This design was run with a modified .lib file in place of the original IHP SG13G2 PDK's. Gate delays, capacitances and power were changed (see the excerpt below), so these are not the results of the original IHP SG13G2. The PDK's .lef, .gds and wire RC files are unchanged.

--- src/rtl/scan_pkg.sv ---
// Shared types for the scan pattern driver: FSM state encoding and index sizing.
package scan_pkg;

   typedef enum logic [2:0] {
      IDLE,
      FETCH,
      SHIFT,
      CAPT,
      UNLOAD,
      DONE
   } scan_state_t;

   localparam int CHAIN_LEN_DEF = 3;
   localparam int NUM_PI_DEF    = 4;
   localparam int NUM_PO_DEF    = 1;
   localparam int CNT_W_DEF     = 8;

   // Bit-index width; one spare code so CHAIN_LEN itself is representable.
   function automatic int idx_w(input int chain_len);
      return $clog2(chain_len + 1);
   endfunction

endpackage

--- src/rtl/scan_resp_cmp.sv ---
// Response checker: holds the previous pattern's expected scan-out and its miss flag,
// compares serial scan_out bit by bit and reports a failing pattern when resolved.
module scan_resp_cmp #(
   parameter int CHAIN_LEN = 3,
   parameter int IDX_W     = 2
) (
   input  logic                 ck,
   input  logic                 rs,
   input  logic                 clr,
   input  logic                 load,
   input  logic                 load_miss,
   input  logic [CHAIN_LEN-1:0] eso,
   input  logic                 shift_cmp,
   input  logic [IDX_W-1:0]     idx,
   input  logic                 sout,
   input  logic                 resolve,
   output logic                 prev_valid,
   output logic                 fail
);

   logic [CHAIN_LEN-1:0] eso_prev;
   logic                 miss;
   logic                 bit_mis;

   assign bit_mis = shift_cmp && prev_valid && (sout != eso_prev[idx]);
   // Include this cycle's bit so the final unload compare is not lost at resolve.
   assign fail    = resolve && prev_valid && (miss || bit_mis);

   always_ff @(posedge ck) begin
      if (rs || clr) begin
         eso_prev   <= '0;
         miss       <= 1'b0;
         prev_valid <= 1'b0;
      end else if (load) begin
         eso_prev   <= eso;
         miss       <= load_miss;
         prev_valid <= 1'b1;
      end else if (bit_mis) begin
         miss       <= 1'b1;
      end
   end

endmodule

--- src/rtl/scan_pattern_driver.sv ---
// Tester-side full-scan driver: fetches pattern records, shifts/captures/unloads the DUT
// chain and tallies per-pattern mismatches into saturating counters.
module scan_pattern_driver
   import scan_pkg::*;
#(
   parameter int CHAIN_LEN = CHAIN_LEN_DEF,
   parameter int NUM_PI    = NUM_PI_DEF,
   parameter int NUM_PO    = NUM_PO_DEF,
   parameter int CNT_W     = CNT_W_DEF
) (
   input  logic                 CK,
   input  logic                 RS,
   input  logic                 start,
   input  logic                 pat_valid,
   output logic                 pat_ready,
   input  logic [CHAIN_LEN-1:0] pat_si,
   input  logic [NUM_PI-1:0]    pat_pi,
   input  logic [CHAIN_LEN-1:0] pat_eso,
   input  logic [NUM_PO-1:0]    pat_epo,
   input  logic                 pat_last,
   output logic                 scan_en,
   output logic                 scan_in,
   output logic [NUM_PI-1:0]    pi,
   input  logic                 scan_out,
   input  logic [NUM_PO-1:0]    po,
   output logic                 busy,
   output logic                 done,
   output logic                 pass,
   output logic                 err,
   output logic [CNT_W-1:0]     fail_cnt,
   output logic [CNT_W-1:0]     pat_cnt
);

   localparam int               IDX_W    = idx_w(CHAIN_LEN);
   localparam logic [IDX_W-1:0] IDX_LAST = IDX_W'(CHAIN_LEN - 1);

   scan_state_t          state, nxt;
   logic [CHAIN_LEN-1:0] si_q, eso_q;
   logic [NUM_PI-1:0]    pi_q;
   logic [NUM_PO-1:0]    epo_q;
   logic                 last_q;
   logic [IDX_W-1:0]     idx;
   logic                 err_q;
   logic                 clr, accept, underrun, shift_cmp, load, resolve;
   logic                 idx_end, prev_valid, fail, po_miss;

   assign idx_end = (idx == IDX_LAST);
   assign po_miss = (po != epo_q);

   always_comb begin
      nxt       = state;
      clr       = 1'b0;
      accept    = 1'b0;
      underrun  = 1'b0;
      shift_cmp = 1'b0;
      load      = 1'b0;
      resolve   = 1'b0;
      scan_en   = 1'b0;
      scan_in   = 1'b0;
      pi        = '0;
      pat_ready = 1'b0;
      case (state)
         IDLE, DONE: begin
            if (start) begin
               clr = 1'b1;
               nxt = FETCH;
            end
         end
         FETCH: begin
            pat_ready = 1'b1;
            scan_en   = 1'b1;
            if (pat_valid) begin
               accept = 1'b1;
               nxt    = SHIFT;
            end else if (prev_valid) begin
               // A stall here would let the chain drift from the captured response.
               underrun = 1'b1;
               nxt      = DONE;
            end
         end
         SHIFT: begin
            scan_en   = 1'b1;
            scan_in   = si_q[idx];
            shift_cmp = 1'b1;
            if (idx_end) nxt = CAPT;
         end
         CAPT: begin
            pi      = pi_q;
            load    = 1'b1;
            resolve = 1'b1;
            nxt     = last_q ? UNLOAD : FETCH;
         end
         UNLOAD: begin
            scan_en   = 1'b1;
            shift_cmp = 1'b1;
            if (idx_end) begin
               resolve = 1'b1;
               nxt     = DONE;
            end
         end
         default: nxt = IDLE;
      endcase
   end

   always_ff @(posedge CK) begin
      if (RS) state <= IDLE;
      else    state <= nxt;
   end

   always_ff @(posedge CK) begin
      if (RS) begin
         si_q     <= '0;
         pi_q     <= '0;
         eso_q    <= '0;
         epo_q    <= '0;
         last_q   <= 1'b0;
         idx      <= '0;
         err_q    <= 1'b0;
         fail_cnt <= '0;
         pat_cnt  <= '0;
      end else begin
         if (clr) begin
            fail_cnt <= '0;
            pat_cnt  <= '0;
            err_q    <= 1'b0;
         end
         if (accept) begin
            si_q   <= pat_si;
            pi_q   <= pat_pi;
            eso_q  <= pat_eso;
            epo_q  <= pat_epo;
            last_q <= pat_last;
            idx    <= '0;
         end else if (state == SHIFT || state == UNLOAD) begin
            idx <= idx_end ? '0 : idx + 1'b1;
         end
         if (underrun) err_q <= 1'b1;
         if (load && pat_cnt != '1) pat_cnt <= pat_cnt + 1'b1;
         if (fail && fail_cnt != '1) fail_cnt <= fail_cnt + 1'b1;
      end
   end

   scan_resp_cmp #(
      .CHAIN_LEN (CHAIN_LEN),
      .IDX_W     (IDX_W)
   ) u_cmp (
      .ck         (CK),
      .rs         (RS),
      .clr        (clr),
      .load       (load),
      .load_miss  (po_miss),
      .eso        (eso_q),
      .shift_cmp  (shift_cmp),
      .idx        (idx),
      .sout       (scan_out),
      .resolve    (resolve),
      .prev_valid (prev_valid),
      .fail       (fail)
   );

   assign busy = (state == FETCH) || (state == SHIFT) || (state == CAPT) || (state == UNLOAD);
   assign done = (state == DONE);
   assign err  = err_q;
   assign pass = done && (fail_cnt == '0) && !err_q;

endmodule

--- config.mk ---
export PLATFORM = ihp-sg13g2
export DESIGN_NAME = scan_pattern_driver
export DESIGN_NICKNAME = d
export VERILOG_FILES = /design/src/rtl/scan_pkg.sv /design/src/rtl/scan_resp_cmp.sv /design/src/rtl/scan_pattern_driver.sv
export SDC_FILE = /design/constraint.sdc
export NUM_CORES = 1
export LEC_CHECK = 0
export ABC_CLOCK_PERIOD_IN_PS = 1750
export BUFFER_PORTS_ARGS = -buffer_cell sg13g2_buf_4
export CAP_MARGIN = 0
export CORE_MARGIN = 24
export CORE_UTILIZATION = 35
export CTS_CLUSTER_SIZE = 6
export DETAILED_ROUTE_END_ITERATION = 8
export LIB_FILES = /design/modified/sg13g2_stdcell_typ_1p20V_25C.lib
export REMOVE_ABC_BUFFERS = 1
export SETUP_SLACK_MARGIN = 0.5
export SLEW_MARGIN = 10
export SYNTH_ARGS = -nofsm -noshare
export SYNTH_HDL_FRONTEND = slang
export SYNTH_HIERARCHICAL = 1
export SYNTH_SLANG_ARGS = --single-unit
--- constraint.sdc ---
create_clock -name CK -period 1.75 [get_ports CK]
set_clock_uncertainty 0.2 [all_clocks]
set_input_delay 0 -clock CK [delete_from_list [all_inputs] [get_ports CK]]
set_output_delay 0 -clock CK [all_outputs]
set_load 0.005 [all_outputs]
--- ihp-sg13g2_excerpts/config.mk ---
# Excerpt of ihp-sg13g2/config.mk
# The design's config.mk overrides what is set with ?=.
export DONT_USE_CELLS += \
sg13g2_lgcp_1 \
sg13g2_sighold \
sg13g2_slgcp_1 \
sg13g2_dfrbp_2
export MIN_ROUTING_LAYER    ?= Metal2
export MAX_ROUTING_LAYER    ?= Metal5
--- ihp-sg13g2_excerpts/tech.lef ---
# Excerpt of ihp-sg13g2/lef/sg13g2_tech.lef
LAYER Metal2
  TYPE ROUTING ;
  DIRECTION VERTICAL ;
  PITCH 0.48 ;
  WIDTH 0.20 ;
END Metal2
LAYER Metal3
  TYPE ROUTING ;
  DIRECTION HORIZONTAL ;
  PITCH 0.42 ;
  WIDTH 0.20 ;
END Metal3
LAYER Metal4
  TYPE ROUTING ;
  DIRECTION VERTICAL ;
  PITCH 0.48 ;
  WIDTH 0.20 ;
END Metal4
LAYER Metal5
  TYPE ROUTING ;
  DIRECTION HORIZONTAL ;
  PITCH 0.42 ;
  WIDTH 0.20 ;
END Metal5
# Excerpt of ihp-sg13g2/lef/sg13g2_stdcell.lef
SITE CoreSite
  CLASS CORE ;
  SIZE 0.48 BY 3.78 ;
END CoreSite
--- ihp-sg13g2_excerpts/setRC.tcl ---
# Excerpt of ihp-sg13g2/setRC.tcl
# Resistance in kohm and capacitance in pF, per um of wire. Final timing uses extracted values instead.
set_layer_rc -layer Metal2 -resistance 2.53519E-03 -capacitance 1.69121E-04
set_layer_rc -layer Metal3 -resistance 1.54329E-03 -capacitance 1.82832E-04
set_layer_rc -layer Metal4 -resistance 6.31424E-04 -capacitance 1.66454E-04
set_layer_rc -layer Metal5 -resistance 6.84051E-04 -capacitance 8.57431E-05
set_wire_rc -signal -resistance 2.07259E-03 -capacitance 1.73072E-04
set_wire_rc -clock -resistance 2.48603E-03 -capacitance 1.44812E-04
--- ihp-sg13g2_excerpts/modified/cells.lib ---
/* Modified .lib (not the original IHP SG13G2 values) */
/* An excerpt, not the whole library; the values are the modified ones that the flow read. Cells:
   for some kinds of gate, the type with the most total area after synthesis of run 1. It also
   covers part of the worst setup path after synthesis of run 1. Delay tables are given for some
   arcs of that path, cut to the rows and columns near its slews and loads. Where several tables fit
   an arc's edges, the slowest sets its delay; tables that set no delay on this path are left out.
   Further tables are examples, with their first few index points only. Other cells, attributes and
   tables are omitted. */
/* /design/modified/sg13g2_stdcell_typ_1p20V_25C.lib (modified) */
library (sg13g2_stdcell_typ_1p20V_25C) {
  delay_model : table_lookup;
  capacitive_load_unit (1,pf);
  leakage_power_unit : "1pW";
  time_unit : "1ns";
  voltage_unit : "1V";
  nom_voltage : 1.2;
  power_lut_template (POWER_7x7ds1) {
    variable_1 : input_transition_time;
    variable_2 : total_output_net_capacitance;
  }
  lu_table_template (TIMING_DELAY_7x7ds1) {
    variable_1 : input_net_transition;
    variable_2 : total_output_net_capacitance;
  }
  power_lut_template (passive_POWER_7x1ds1) {
    variable_1 : input_transition_time;
  }
  cell (sg13g2_a21oi_1) {
    area : 9.072;
    cell_leakage_power : 50.3699;
    pin (Y) {
      direction : "output";
      function : "!((A1*A2)+B1)";
      internal_power () {
        related_pin : "B1";
        rise_power (POWER_7x7ds1) {
          index_1 ("0.0186, 0.0966, 0.174");
          index_2 ("0.001, 0.0234");
          values ( \
            "0.0020284, 0.00243311", \
            "0.00197463, 0.00220801", \
            "0.00211392, 0.00213877" \
          );
        }
      }
    }
    pin (A1) {
      direction : "input";
      capacitance : 0.00331531;
    }
    pin (A2) {
      direction : "input";
      capacitance : 0.00335444;
    }
    pin (B1) {
      direction : "input";
      capacitance : 0.00316612;
    }
  }
  cell (sg13g2_a21oi_2) {
    area : 14.5152;
    pin (Y) {
      direction : "output";
      function : "!((A1*A2)+B1)";
      timing () {
        related_pin : "A1";
        timing_sense : negative_unate;
        timing_type : combinational;
        cell_rise (TIMING_DELAY_7x7ds1) {
          index_1 ("0.0186, 0.0966");
          index_2 ("0.001, 0.0468");
          values ( \
            "0.0350051, 0.146386", \
            "0.0551843, 0.172932" \
          );
        }
      }
    }
    pin (A1) {
      direction : "input";
      capacitance : 0.00639434;
    }
    pin (A2) {
      direction : "input";
      capacitance : 0.00668831;
    }
    pin (B1) {
      direction : "input";
      capacitance : 0.00620412;
    }
  }
  cell (sg13g2_and2_1) {
    area : 9.072;
    cell_leakage_power : 104.584;
    pin (X) {
      direction : "output";
      function : "(A*B)";
      timing () {
        related_pin : "A";
        timing_sense : positive_unate;
        timing_type : combinational;
        cell_rise (TIMING_DELAY_7x7ds1) {
          index_1 ("0.0186, 0.0966, 0.174");
          index_2 ("0.001, 0.0234, 0.039");
          values ( \
            "0.0556899, 0.113469, 0.150179", \
            "0.0827292, 0.141326, 0.177972", \
            "0.100473, 0.159764, 0.1966" \
          );
        }
      }
    }
    pin (A) {
      direction : "input";
      capacitance : 0.00348331;
    }
    pin (B) {
      direction : "input";
      capacitance : 0.00347448;
    }
  }
  cell (sg13g2_buf_2) {
    area : 9.072;
    pin (X) {
      direction : "output";
      function : "A";
      timing () {
        related_pin : "A";
        timing_sense : positive_unate;
        timing_type : combinational;
        cell_rise (TIMING_DELAY_7x7ds1) {
          index_1 ("0.0186, 0.0966");
          index_2 ("0.001, 0.0468");
          values ( \
            "0.0448546, 0.100962", \
            "0.0748067, 0.131778" \
          );
        }
      }
    }
    pin (A) {
      direction : "input";
      capacitance : 0.00285499;
    }
  }
  cell (sg13g2_buf_8) {
    area : 23.5872;
    cell_leakage_power : 318.637;
    pin (X) {
      direction : "output";
      function : "A";
    }
    pin (A) {
      direction : "input";
      capacitance : 0.0093367;
    }
  }
  cell (sg13g2_dfrbpq_1) {
    area : 48.9888;
    cell_leakage_power : 239.943;
    pin (Q) {
      direction : "output";
      function : "IQ";
      timing () {
        related_pin : "CLK";
        timing_sense : non_unate;
        timing_type : rising_edge;
        cell_rise (TIMING_DELAY_7x7ds1) {
          index_1 ("0.0186, 0.0966");
          index_2 ("0.001, 0.0234, 0.039");
          values ( \
            "0.167254, 0.237065, 0.283413", \
            "0.207455, 0.277881, 0.324353" \
          );
        }
      }
    }
    pin (CLK) {
      direction : "input";
      capacitance : 0.00268659;
      internal_power () {
        rise_power (passive_POWER_7x1ds1) {
          index_1 ("0.0186, 0.0966");
          values ( \
            "0.0138085, 0.0133256" \
          );
        }
      }
    }
    pin (D) {
      direction : "input";
      capacitance : 0.00137703;
    }
    pin (RESET_B) {
      direction : "input";
      capacitance : 0.00493406;
    }
    ff (IQ,IQN) {
      clear : "RESET_B'";
      clocked_on : "CLK";
      next_state : "D";
    }
  }
  cell (sg13g2_inv_1) {
    area : 5.4432;
    cell_leakage_power : 47.2524;
    pin (Y) {
      direction : "output";
      function : "!(A)";
      timing () {
        related_pin : "A";
        timing_sense : negative_unate;
        timing_type : combinational;
        cell_rise (TIMING_DELAY_7x7ds1) {
          index_1 ("0.0186, 0.0966");
          index_2 ("0.001, 0.0234");
          values ( \
            "0.0195365, 0.0806521", \
            "0.0378417, 0.12101" \
          );
        }
      }
    }
    pin (A) {
      direction : "input";
      capacitance : 0.00318287;
    }
  }
  cell (sg13g2_mux2_1) {
    area : 18.144;
    cell_leakage_power : 135.486;
    pin (X) {
      direction : "output";
      function : "(!S*A0)+(S*A1)";
      timing () {
        related_pin : "A0";
        timing_sense : positive_unate;
        timing_type : combinational;
        cell_fall (TIMING_DELAY_7x7ds1) {
          index_1 ("0.0186, 0.0966, 0.174");
          index_2 ("0.001, 0.0234, 0.039");
          values ( \
            "0.0952417, 0.168184, 0.204911", \
            "0.126207, 0.200218, 0.237129", \
            "0.149667, 0.2259, 0.263102" \
          );
        }
      }
    }
    pin (A0) {
      direction : "input";
      capacitance : 0.00278055;
    }
    pin (A1) {
      direction : "input";
      capacitance : 0.00288461;
    }
    pin (S) {
      direction : "input";
      capacitance : 0.00505031;
    }
  }
  cell (sg13g2_nand2_1) {
    area : 7.2576;
    cell_leakage_power : 34.9356;
    pin (Y) {
      direction : "output";
      function : "!(A*B)";
      internal_power () {
        related_pin : "B";
        rise_power (POWER_7x7ds1) {
          index_1 ("0.0186, 0.0966");
          index_2 ("0.001, 0.0234, 0.039");
          values ( \
            "0.00262787, 0.00282663, 0.00279338", \
            "0.00242235, 0.00264324, 0.00265024" \
          );
        }
      }
    }
    pin (A) {
      direction : "input";
      capacitance : 0.00317452;
    }
    pin (B) {
      direction : "input";
      capacitance : 0.00327593;
    }
  }
  cell (sg13g2_nand4_1) {
    area : 10.8864;
    pin (Y) {
      direction : "output";
      function : "!(A*B*C*D)";
      timing () {
        related_pin : "B";
        timing_sense : negative_unate;
        timing_type : combinational;
        cell_fall (TIMING_DELAY_7x7ds1) {
          index_1 ("0.0186, 0.0966");
          index_2 ("0.001, 0.0234");
          values ( \
            "0.0690865, 0.241722", \
            "0.0941914, 0.272788" \
          );
        }
      }
    }
    pin (A) {
      direction : "input";
      capacitance : 0.00315813;
    }
    pin (B) {
      direction : "input";
      capacitance : 0.00331137;
    }
    pin (C) {
      direction : "input";
      capacitance : 0.00333198;
    }
    pin (D) {
      direction : "input";
      capacitance : 0.00329927;
    }
  }
  cell (sg13g2_nor2_1) {
    area : 7.2576;
    cell_leakage_power : 36.4863;
    pin (Y) {
      direction : "output";
      function : "!(A+B)";
      timing () {
        related_pin : "A";
        timing_sense : negative_unate;
        timing_type : combinational;
        cell_rise (TIMING_DELAY_7x7ds1) {
          index_1 ("0.0186, 0.0966");
          index_2 ("0.001, 0.0234");
          values ( \
            "0.0373336, 0.153896", \
            "0.0583934, 0.181596" \
          );
        }
      }
    }
    pin (A) {
      direction : "input";
      capacitance : 0.00331434;
    }
    pin (B) {
      direction : "input";
      capacitance : 0.00318178;
    }
  }
  cell (sg13g2_o21ai_1) {
    area : 9.072;
    cell_leakage_power : 62.0536;
    pin (Y) {
      direction : "output";
      function : "!((A1+A2)*B1)";
      timing () {
        related_pin : "A1";
        timing_sense : negative_unate;
        timing_type : combinational;
        cell_rise (TIMING_DELAY_7x7ds1) {
          index_1 ("0.0186, 0.0966, 0.174");
          index_2 ("0.001, 0.0234");
          values ( \
            "0.0474575, 0.158775", \
            "0.0676973, 0.181783", \
            "0.0808576, 0.201473" \
          );
        }
      }
    }
    pin (A1) {
      direction : "input";
      capacitance : 0.00438302;
    }
    pin (A2) {
      direction : "input";
      capacitance : 0.00434278;
    }
    pin (B1) {
      direction : "input";
      capacitance : 0.00417252;
    }
  }
  cell (sg13g2_or4_1) {
    area : 14.5152;
    cell_leakage_power : 52.1258;
    pin (X) {
      direction : "output";
      function : "(A+B+C+D)";
      timing () {
        related_pin : "A";
        timing_sense : positive_unate;
        timing_type : combinational;
        cell_rise (TIMING_DELAY_7x7ds1) {
          index_1 ("0.0186, 0.0966");
          index_2 ("0.001, 0.0234, 0.039");
          values ( \
            "0.055391, 0.112497, 0.148728", \
            "0.0907166, 0.147697, 0.183941" \
          );
        }
      }
    }
    pin (A) {
      direction : "input";
      capacitance : 0.00336421;
    }
    pin (B) {
      direction : "input";
      capacitance : 0.0032463;
    }
    pin (C) {
      direction : "input";
      capacitance : 0.00320371;
    }
    pin (D) {
      direction : "input";
      capacitance : 0.00309698;
    }
  }
  cell (sg13g2_tiehi) {
    area : 7.2576;
    cell_leakage_power : 37.743;
    pin (L_HI) {
      direction : "output";
      function : "1";
    }
  }
  cell (sg13g2_xnor2_1) {
    area : 14.5152;
    cell_leakage_power : 79.8545;
    pin (Y) {
      direction : "output";
      function : "!(A^B)";
    }
    pin (A) {
      direction : "input";
      capacitance : 0.00730833;
    }
    pin (B) {
      direction : "input";
      capacitance : 0.0066148;
    }
  }
  cell (sg13g2_xor2_1) {
    area : 14.5152;
    pin (X) {
      direction : "output";
      function : "(A^B)";
      timing () {
        related_pin : "B";
        timing_sense : positive_unate;
        timing_type : combinational;
        when : "!A";
        cell_rise (TIMING_DELAY_7x7ds1) {
          index_1 ("0.0186, 0.0966");
          index_2 ("0.001, 0.0234, 0.039");
          values ( \
            "0.0703673, 0.191146, 0.274684", \
            "0.0998054, 0.222626, 0.306871" \
          );
        }
      }
    }
    pin (A) {
      direction : "input";
      capacitance : 0.00746885;
    }
    pin (B) {
      direction : "input";
      capacitance : 0.00667629;
    }
  }
}
(results with the modified .lib)
**After elaboration in Yosys (flattened, before gate mapping)**

Index checks and enable logic that the tools add are counted.

- Output and inout bits: 27
- Flip-flop bits (word level): 39
- Input port bits: 18
- Word-level logic and storage cells: 91

- Add/sub/neg operators: 3
- Order comparisons: 1
- Reductions and logical operators: 26
- Equal/unequal tests: 14
- Muxes and demuxes: 34

Operators by type and width:

| cell | number |
|---|---|
| $mux W8 | 3 |
| $mux W1 | 19 |
| $mux W3 | 6 |
| $add A8 B1 Y8 const B | 2 |
| $ne A8 B8 Y1 const B | 2 |
| $pmux W3 S5 | 1 |
| $logic_and A1 B1 Y1 | 8 |
| $logic_not A8 Y1 | 1 |
| $reduce_bool A2 Y1 | 4 |
| $eq A3 B2 Y1 const B | 2 |
| $eq A3 B3 Y1 const B | 2 |
| $logic_or A1 B1 Y1 | 6 |
| $ne A2 B2 Y1 const B | 3 |
| $reduce_or A2 Y1 | 3 |
| $bmux W1 S2 | 2 |
| $mux W4 | 1 |
| $reduce_and A4 Y1 | 1 |
| $eq A3 B1 Y1 const B | 1 |
| $logic_not A3 Y1 | 1 |
| $lt A2 B3 Y1 const B | 1 |
| $ne A3 B2 Y1 const B | 1 |
| $reduce_or A3 Y1 | 1 |
| $add A2 B1 Y2 const B | 1 |
| $eq A2 B2 Y1 const B | 1 |
| 4 further kinds | 5 |

**Depth between registers and ports, before layout**

Gate-level depths: netlist of run 1.

- Depth in word-level cells: 9
- Depth in mapped cells: 11
- Mapped depth without buffers: 10

**By module**

The synthesis of run 1 kept the hierarchy.

By module, submodules not included:

| module | sequential area each (µm²) | instances | area each (µm²) | cells an instance |
|---|---|---|---|---|
| scan_pattern_driver | 1665.6 | 1 | 3681.0 | 242 |
| scan_resp_cmp | 244.9 | 1 | 558.8 | 37 |

**Least setup slack after synthesis of run 1**

Ideal clock, no wire load.

- Kind: register to register
- Start point: register state[2]
- End point: register fail_cnt[7]
- Clock period less this slack: 1535 ps
- Library setup time: 127 ps
- Stages on the path, launching flop included: 12
- Data required time: 1423 ps
- Data arrival time: 1208 ps
- Path buffers: 2
- Setup slack: 215 ps
- Cells stage by stage: dfrbpq_1 > buf_8 > xor2_1 > nand2b_1 > inv_1 > nand4_1 > mux2_2 > nand2_2 > buf_2 > nand2b_1 > mux2_1 > a21oi_2

- Word-level cells in the longest chain between the ends: 9
- Elaborated cells between the ends (all ways): 18
- Those cells by class: 4 x eq/ne; 4 x mux; 10 x reduce/logical

Ends and longest elaborated chain:

| what | line | text |
|---|---|---|
| start: declaration | scan_pattern_driver.sv:37 | `scan_state_t state, nxt;` |
| start signal: assignment | scan_pattern_driver.sv:107 | `else state <= nxt;` |
| $eq A3 B2 Y1 / $eq A3 B3 Y1 (equally long branches) | scan_pattern_driver.sv:62 | `case (state)` |
| $reduce_or A2 Y1 (no source line) * | -- |  |
| $mux W1 * | scan_pattern_driver.sv:62 |  |
| named net shift_cmp | scan_pattern_driver.sv:44 | `logic clr, accept, underrun, shift_cmp, load, resolve;` |
| $logic_and A1 B1 Y1 * (2 in series) | scan_resp_cmp.sv:25 | `assign bit_mis = shift_cmp && prev_valid && (sout != eso_prev[idx]);` |
| $logic_or A1 B1 Y1 * | scan_resp_cmp.sv:27 | `assign fail = resolve && prev_valid && (miss \|\| bit_mis);` |
| $logic_and A1 B1 Y1 * | scan_resp_cmp.sv:27 |  |
| named net fail | scan_pattern_driver.sv:45 | `logic idx_end, prev_valid, fail, po_miss;` |
| $logic_and A1 B1 Y1 * | scan_pattern_driver.sv:139 | `if (fail && fail_cnt != '1) fail_cnt <= fail_cnt + 1'b1;` |
| $mux W8 / $reduce_bool A2 Y1 (equally long branches) | -- |  |
| end signal: assignment | scan_pattern_driver.sv:139 |  |
| end: declaration | scan_pattern_driver.sv:30 | `output logic [CNT_W-1:0] fail_cnt,` |

Mark *: on every way through the listed nets, which the timed path passes. The rest lies on a longest branch.
A chain may end at the register's enable or synchronous reset.

**Final worst setup path of run 1**

- Start point: register state[1]
- End point: register fail_cnt[6]

Same word-level chain as after synthesis.

**Cells and area after synthesis of run 1, for the excerpt's cell types**

Cells by type:

| library cell | number | area (µm²) |
|---|---|---|
| dfrbpq_1 | 39 | 1910.6 |
| nand2_1 | 42 | 304.8 |
| a21oi_1 | 33 | 299.4 |
| o21ai_1 | 15 | 136.1 |
| nor2_1 | 17 | 123.4 |
| buf_8 | 5 | 117.9 |
| nand4_1 | 9 | 98.0 |
| mux2_1 | 5 | 90.7 |
| inv_1 | 15 | 81.6 |
| and2_1 | 8 | 72.6 |
| xnor2_1 | 5 | 72.6 |
| or4_1 | 2 | 29.0 |
| xor2_1 | 2 | 29.0 |
| buf_2 | 2 | 18.1 |
| a21oi_2 | 1 | 14.5 |
| tiehi | 2 | 14.5 |
| types not in the excerpt (21) | 77 | 826.9 |
| all cells | 279 | 4239.8 |

**Cell delays on the worst setup path before layout of run 1**

Ideal clock, no wire load.

- Kind: register to register
- Clock arrival at the launching flip-flop: 0.0000 ns

Arc by arc:

| library cell | arc | transitions | input slew (ns) | load (pF) | arc delay (ns) |
|---|---|---|---|---|---|
| dfrbpq_1 | CLK to Q | rise to rise | 0.0000 | 0.0218 | 0.2225 |
| buf_8 | A to X | rise to rise | 0.1040 | 0.0418 | 0.0898 |
| xor2_1 | B to X | rise to rise | 0.0301 | 0.0035 | 0.0880 |
| nand2b_1 | B to Y | rise to fall | 0.0540 | 0.0124 | 0.0965 |
| inv_1 | A to Y | fall to rise | 0.0840 | 0.0168 | 0.0911 |
| nand4_1 | B to Y | rise to fall | 0.0804 | 0.0028 | 0.1035 |
| mux2_2 | A1 to X | fall to fall | 0.0797 | 0.0060 | 0.1498 |
| nand2_2 | A to Y | fall to rise | 0.0411 | 0.0061 | 0.0330 |
| buf_2 | A to X | rise to rise | 0.0373 | 0.0349 | 0.0937 |
| nand2b_1 | B to Y | rise to fall | 0.0650 | 0.0059 | 0.0718 |
| mux2_1 | A0 to X | fall to fall | 0.0511 | 0.0064 | 0.1260 |
| a21oi_2 | A1 to Y | fall to rise | 0.0445 | 0.0014 | 0.0426 |

- Data arrival time: 1.2084 ns
- Data required time: 1.4230 ns
- Setup slack: 0.2146 ns

(results with the modified .lib)
==> metrics.txt, run 1 <==
DRC Markers=0; post-synthesis sequential area ratio=45.06%; initial DRC count=197; # Taps=0; Filler Cell Count=690; final non-filler cell total=424; Post-Syn Area=4240 um2; flops & latches, synth=39; Hold Vio Cnt, Final=0; Req. time, crit path=1.61 ns; share of layout cells above drive strength 1=22.88%; clock tree from TritonCTS=done; Synth Flop Type=dfrbpq_1; Netlist cell types=37; die width=158.1 um; Area growth, synth to finish=38.98%; initial antenna violation count=0; clock root cell=buf_4; Slew headroom=88.96%; Slew Viols, Final=0; yosys warns=4; die area=24990 um2; Internal=1.913 mW; drt pass-1 iters=4; grt ovf=0; post-synth top area share=45.06%; CP endpoint kind=flip-flop; CTS Sinks=39; largest net degree at the start of global routing=9; max-fanout violation count=0; DRT antenna net count=0; worst hold start=RS; Placed Cells=367; Post-DP HPWL=6664 um; Clock transition at path regs=0.03 ns; RePlAce Congestion=0.4981; Crit Path Class=flip-flop to flip-flop; Vias=2320; Leak=241.6 nW; drt wl/cell=21.46 um; clk buf depth=2; number of global-route vias before repair=2343; crit start category=flip-flop; Routed WL=9100 um; I/O pins=45; drt via density=5.472; hold path depth=3; CP peak stage delay=0.23 ns; R2R Setup Slk=0.29 ns; Worst Hold Endpoint=eso_q[1]$_SDFFE_PP0P_; crit path DAT=1.32 ns; crit path max fanout=6; max_cap viols=0; port bufs=44; cells along the critical path=xor2_1 -> nand2b_1 -> inv_2 -> nand4_1 -> mux2_2 -> nand2_2 -> inv_4 -> or4_1 -> nand3_1; switching power=0.4427 mW; unrepaired setup endpoints after global routing=yes; Die H=158.1 um; Critical-path top delay cell=dfrbpq_2; Sw Share=18.79%; status=finished clean; final setup vio count=0; clock latency on the worst-skew pair=0.19 ns; H-tree levels=3; top cells by area, synth=dfrbpq_1, nand2_1, a21oi_1, a22oi_1, o21ai_1; Max Used Layer=Metal4; Logic pwr share=15.9%; worst min-delay path class=primary input to flip-flop; setup slack after layout=0.2905 ns; cell taking the most area after synthesis=dfrbpq_1; Max VDD drop=6.228 mV; Metal3 wire length=4027 um; Least-Margin Pin Slew=0.2768 ns; Inserted Clock Buffers=9; Post-Syn Area per Cell=15.20 um2; Pwr Density=399.7 nW/um2; nets=443; wire length on Metal2=4877 um; most frequent cells in the layout=buf_4, buf_1, nand2_1, tiehi, dfrbpq_1; R2R Path Start=state[1]$_SDFFE_PP0P_; Seq pwr share=68.0%; Core Rows=28; min Tclk post-route=1.459 ns; clock network power share=16.1%; cell count after synthesis=279; global-route wire length before repair=14420 um; FF-to-FF path depth=9; reg2reg end=fail_cnt[6]$_SDFFE_PP0P_; Tcrit/Tclk final=83.40%; Initial Util=36.45%; core area=11630 um2; WL Metal4=196 um; Setup TNS=0 ns; fmax=0.6852 GHz; dpl ws=0.1435 ns; commonest non-fill, non-tap cell in the layout=buf_4; Antenna Cells=0; gr usage total=5.140%
[synthesized netlist by cell type (4+ instances only)]
master / n
nand3_1: 12
inv_1: 15
xnor2_1: 5
nand4_1: 9
nand2_1: 42
o21ai_1: 15
nor2_1: 17
nand2b_1: 10
a22oi_1: 13
mux2_1: 5
buf_8: 5
and2_1: 8
nor4_1: 4
dfrbpq_1: 39
nor3_1: 5
a21oi_1: 33
buf_4: 4
nor2b_1: 5
[per-layer routing]
metal / up-vias / global-route usage (%)
Metal5: - / 0
Metal2: 1024 / 12.82
Metal4: 0 / 0
Metal3: 42 / 8.252
Metal1: 1254 / -
[critical path: cells and delay by family, from the launching register on]
family / cells / cell delay, ns
simple gates: 5 / 0.50
flops: 1 / 0.23
mux: 1 / 0.16
buf+inv: 2 / 0.13
xor+xnor: 1 / 0.11
[power by group through the flow]
stage                     Clock (mW)  Sequential [mW]  Combinational [mW]
after CTS                      0.384             1.60               0.356
after detailed placement           0             1.62               0.299
after global placement             0             1.61               0.298
final                          0.380             1.60               0.374
after floorplan                    0             1.62               0.166
after global routing           0.424             1.60               0.417
[registers in the layout, indices dropped and copies added, names as in the netlist]
signal,flops
u_cmp/eso_prev,3
pat_cnt,8
state,3
epo_q,1
eso_q,3
err,1
u_cmp/miss,1
last_q,1
fail_cnt,8
si_q,3
idx,2
pi_q,4
u_cmp/prev_valid,1
[what timing repair did]
action,in CTS,in global routing
setup buffers,21,10
pin swaps,8,8
endpoints found under the hold margin,33,0
endpoints found under the setup margin,32,33
hold buffers,16,0
resized for setup,26,17
[through the flow]
stage	area, um2	power [mW]	util (%)	hold WS, ns
after CTS	5743	2.341	49.36	0.03288
final	5893	2.356	50.65	0.02964
after global routing	5893	2.446	50.65	0.02664
after global placement	5084	1.912	43.70	-0.06599
after floorplan	4300	1.786	-	-0.1510
after detailed placement	5084	1.915	43.70	-0.06710
[cells by family after synthesis]
logic type             after synthesis  share of synthesized area [%]
AO/OA/AOI/OAI                       65                          14.92
multiplexers                         6                          2.610
flip-flops                          39                          45.06
AND/OR/NAND/NOR                    131                          27.65
buffers and inverters               29                          7.018
other                                2                         0.3424
XOR/XNOR                             7                          2.397
[final cells by class]
| type | instances | area (um2) | share of cell area [%] |
|---|---|---|---|
| inverters | 16 | 112.5 | 1.909 |
| tie cells | 39 | 283.0 | 4.803 |
| clock buffers | 10 | 139.7 | 2.371 |
| multi-input cells | 209 | 2097 | 35.59 |
| repair buffers | 111 | 1341 | 22.75 |
| flip-flops and latches | 39 | 1920 | 32.57 |
[worst max path at each step]
stage                     startpoint                  endpoint  slack (ns)  depth (start not counted)
2_1_floorplan  state[1]$_SDFFE_PP0P_  fail_cnt[6]$_SDFFE_PP0P_        0.04                          8
3_3_place_gp     idx[1]$_SDFFE_PP0P_  fail_cnt[2]$_SDFFE_PP0P_        0.18                         10
3_5_place_dp     idx[1]$_SDFFE_PP0P_  fail_cnt[2]$_SDFFE_PP0P_        0.14                         10
4_1_cts          idx[1]$_SDFFE_PP0P_  fail_cnt[7]$_SDFFE_PP0P_        0.30                          9
5_1_grt        state[1]$_SDFFE_PP0P_  fail_cnt[7]$_SDFFE_PP0P_        0.20                          9
6_report       state[1]$_SDFFE_PP0P_  fail_cnt[6]$_SDFFE_PP0P_        0.29                          9
No activity file was read; power rests on OpenSTA's default activity.
==> inputs of run 2 (changes only) <==
- ABC_AREA: unset -> 1
- ABC_CLOCK_PERIOD_IN_PS: 1750 -> 1500
- clock period: 1.75 -> 1.5 ns (I/O delays scaled with it)
(results with the modified .lib)
==> run 2 against run 1 <==
Against the previous run:
- die area down 6.3%
- synthesized area decreased by 8.9%
- worst setup slack got worse by 0.14 ns
- the flow now finishes with violations (negative hold slack)
- combinational power up 130%
- register-to-register slack worse by 0.14 ns
- critical path type unchanged
- wire length grew 0.35%
- total power is 42% higher
- largest power group unchanged
==> metrics.txt, run 2 <==
crit path DAT=1.21 ns (-0.11 ns); core area=10680 um2 (-8.2%); drt pass-1 iters=4 (unchanged); nets=461 (+4.1%); DRT antenna net count=0 (unchanged); RePlAce Congestion=0.5057 (+1.5%); Netlist cell types=29 (-22%); die width=153.0 um (-3.2%); violated checks=negative hold slack; Vias=2263 (-2.5%); # Taps=0 (unchanged); max_cap viols=0 (unchanged); CTS Sinks=39 (unchanged); Core Rows=27 (-3.6%); min Tclk post-route=1.354 ns (-0.1054 ns); cell taking the most area after synthesis=dfrbpq_1; Die H=153.0 um (-3.2%); Placed Cells=366 (-0.27%); crit path max fanout=3 (-3); share of layout cells above drive strength 1=31.90% (+9.0 points); Routed WL=9132 um (+0.35%); Hold Vio Cnt, Final=8 (+8); top post-synthesis cells by count=a21oi_1, inv_1, dfrbpq_1, o21ai_1, nand2_1; final setup vio count=0 (unchanged); number of global-route vias before repair=2249 (-4.0%); unrepaired setup endpoints after global routing=yes; initial antenna violation count=0 (unchanged); Crit Path Class=flip-flop to flip-flop; Area growth, synth to finish=56.20%; R2R Setup Slk=0.15 ns (-0.14 ns); final non-filler cell total=442 (+4.2%); top cells by area, synth=dfrbpq_1, a21oi_1, o21ai_1, inv_1, nand2_1; Power Total=3.347 mW (+42%); post-synth top area share=49.48% (+4.4 points); gr usage total=5.263% (+0.12 points); DRC Markers=0 (unchanged); Antenna Cells=0 (unchanged); initial DRC count=111 (-44%); reg2reg end=u_cmp/miss$_SDFFE_PP0P_; cell count after synthesis=268 (-3.9%); Initial Util=36.15% (-0.29 points); top-count cell post-synth=a21oi_1; worst hold slack=-0.2378 ns (-0.2674 ns); die area=23420 um2 (-6.3%); global-route wire length before repair=13920 um (-3.4%); largest net degree at the start of global routing=9 (unchanged); Post-Syn Area per Cell=14.41 um2 (-5.2%); Req. time, crit path=1.35 ns (-0.26 ns); commonest non-fill, non-tap cell in the layout=buf_4; worst hold start=RS; Tcrit/Tclk final=90.27% (+6.9 points); most frequent cells in the layout=buf_4, buf_1, tiehi, a21oi_1; port bufs=44 (unchanged); grt ovf=0 (unchanged); Least-Margin Pin Slew=0.1693 ns (-0.1075 ns); drt wl/cell=20.66 um (-3.7%); flops & latches, synth=39 (unchanged); fmax=0.7385 GHz (+7.8%); Inserted Clock Buffers=9 (unchanged); Post-DP HPWL=6209 um (-6.8%); H-tree levels=3 (unchanged); Synth Flop Type=dfrbpq_1; status=complete, but fails checks; setup slack after layout=0.1459 ns (-0.1446 ns); clock latency on the worst-skew pair=0.18 ns (about the same); crit start category=flip-flop; Slew headroom=93.25% (+4.3 points); Setup TNS=0 ns (unchanged); Clock transition at path regs=0.03 ns (about the same); Pwr Density=555.0 nW/um2 (+39%); FF-to-FF path depth=15 (+6); Slew Viols, Final=0 (unchanged); R2R Path Start=state[1]$_SDFFE_PP0P_; CP endpoint kind=flip-flop; biggest regs=fail_cnt x8, pat_cnt x8, pi_q x4; post-synthesis sequential area ratio=49.48% (+4.4 points); drt via density=5.120 (-6.4%); Post-Syn Area=3861 um2 (-8.9%); Leak=198.6 nW (-18%); I/O pins=45 (unchanged); clk buf depth=2 (unchanged); Worst setup startpoint=state[1]$_SDFFE_PP0P_; dpl ws=-0.02687 ns (-0.1703 ns); worst min-delay path class=primary input to flip-flop; worst setup path end=u_cmp/miss$_SDFFE_PP0P_; Max VDD drop=5.919 mV (-5.0%); yosys warns=4 (unchanged); Util after Layout=56.47% (+5.8 points); max-fanout violation count=0 (unchanged); clock tree from TritonCTS=done; clock root cell=buf_4
[run 2: cell types whose count changed after synthesis, moves of 5 or more]
cell | previous run | this run
and2_1 | 8 | 0
o21ai_1 | 15 | 29
nand4_1 | 9 | 2
a21oi_1 | 33 | 43
nand2_1 | 42 | 25
mux2_1 | 5 | 0
nand2b_1 | 10 | 4
a22oi_1 | 13 | 2
inv_1 | 15 | 40
[run 2: worst max-delay path, cell delays in order, from the launching register on]
cell,delay [ns]
dfrbpq_2,0.22
inv_2,0.04
nor3_2,0.07
inv_2,0.05
nand2_2,0.04
nand2_2,0.05
a21oi_2,0.06
a21oi_2,0.06
buf_1,0.06
buf_2,0.06
buf_2,0.06
buf_1,0.05
buf_1,0.05
buf_1,0.05
buf_2,0.06
a21oi_2,0.04
[run 2: worst min path at each step]
stage / end / cells after the start
after floorplan: fail_cnt[1]$_SDFFE_PP0P_ / 1
after global placement: pat_cnt[2]$_SDFFE_PP0P_ / 2
after detailed placement: pat_cnt[7]$_SDFFE_PP0P_ / 2
after CTS: pat_cnt[7]$_SDFFE_PP0P_ / 2
after global routing: pat_cnt[2]$_SDFFE_PP0P_ / 2
final: pat_cnt[2]$_SDFFE_PP0P_ / 2
[run 2: final cells by class]
type | count | area [um2]
clock buffer | 10 | 139.7
fill | 618 | 4648
inverter | 46 | 292.1
multi-input combinational | 174 | 1725
sequential | 39 | 1925
tie | 39 | 283.0
timing repair buffer | 134 | 1666
[run 2: report_power, final]
group	internal [mW]	switching (mW)
logic	0.409	0.463
clock network	0.198	0.234
registers	1.98	0.0651
total	2.59	0.762
[run 2: kinds of logic (layout without fill, tap and decap cells)]
kind of cell	count (synthesis)	after routing	share of synthesized area, %
other cells	2	39	0.3759
compound gates	81	81	20.06
xor+xnor	4	4	1.504
flops	39	39	49.48
simple gates	89	89	19.83
buf+inv	53	190	8.741
[run 2: through the flow]
stage	area (um2)	hold WS [ns]
2_1_floorplan	4057	-0.1487
3_3_place_gp	4870	-0.05680
3_5_place_dp	4870	-0.05439
4_1_cts	5683	-0.2496
5_1_grt	6031	-0.2533
6_report	6031	-0.2378
[run 2: repair_timing]
item,4_1_cts,5_1_grt
setup buffers,26,22
pin swaps,10,21
resized for setup,52,34
endpoints found under the hold margin,31,16
hold buffers,17,1
setup endpoints to repair,49,49
[run 2: per-layer routing]
layer	track usage [%]	routed length, um	up-vias	share of wire (%)
Metal4	0.03858	215	0	2.4
Metal2	13.81	5276	997	58
Metal1	-	-	1220	-
Metal3	7.891	3640	46	40
Metal5	0	0	-	0
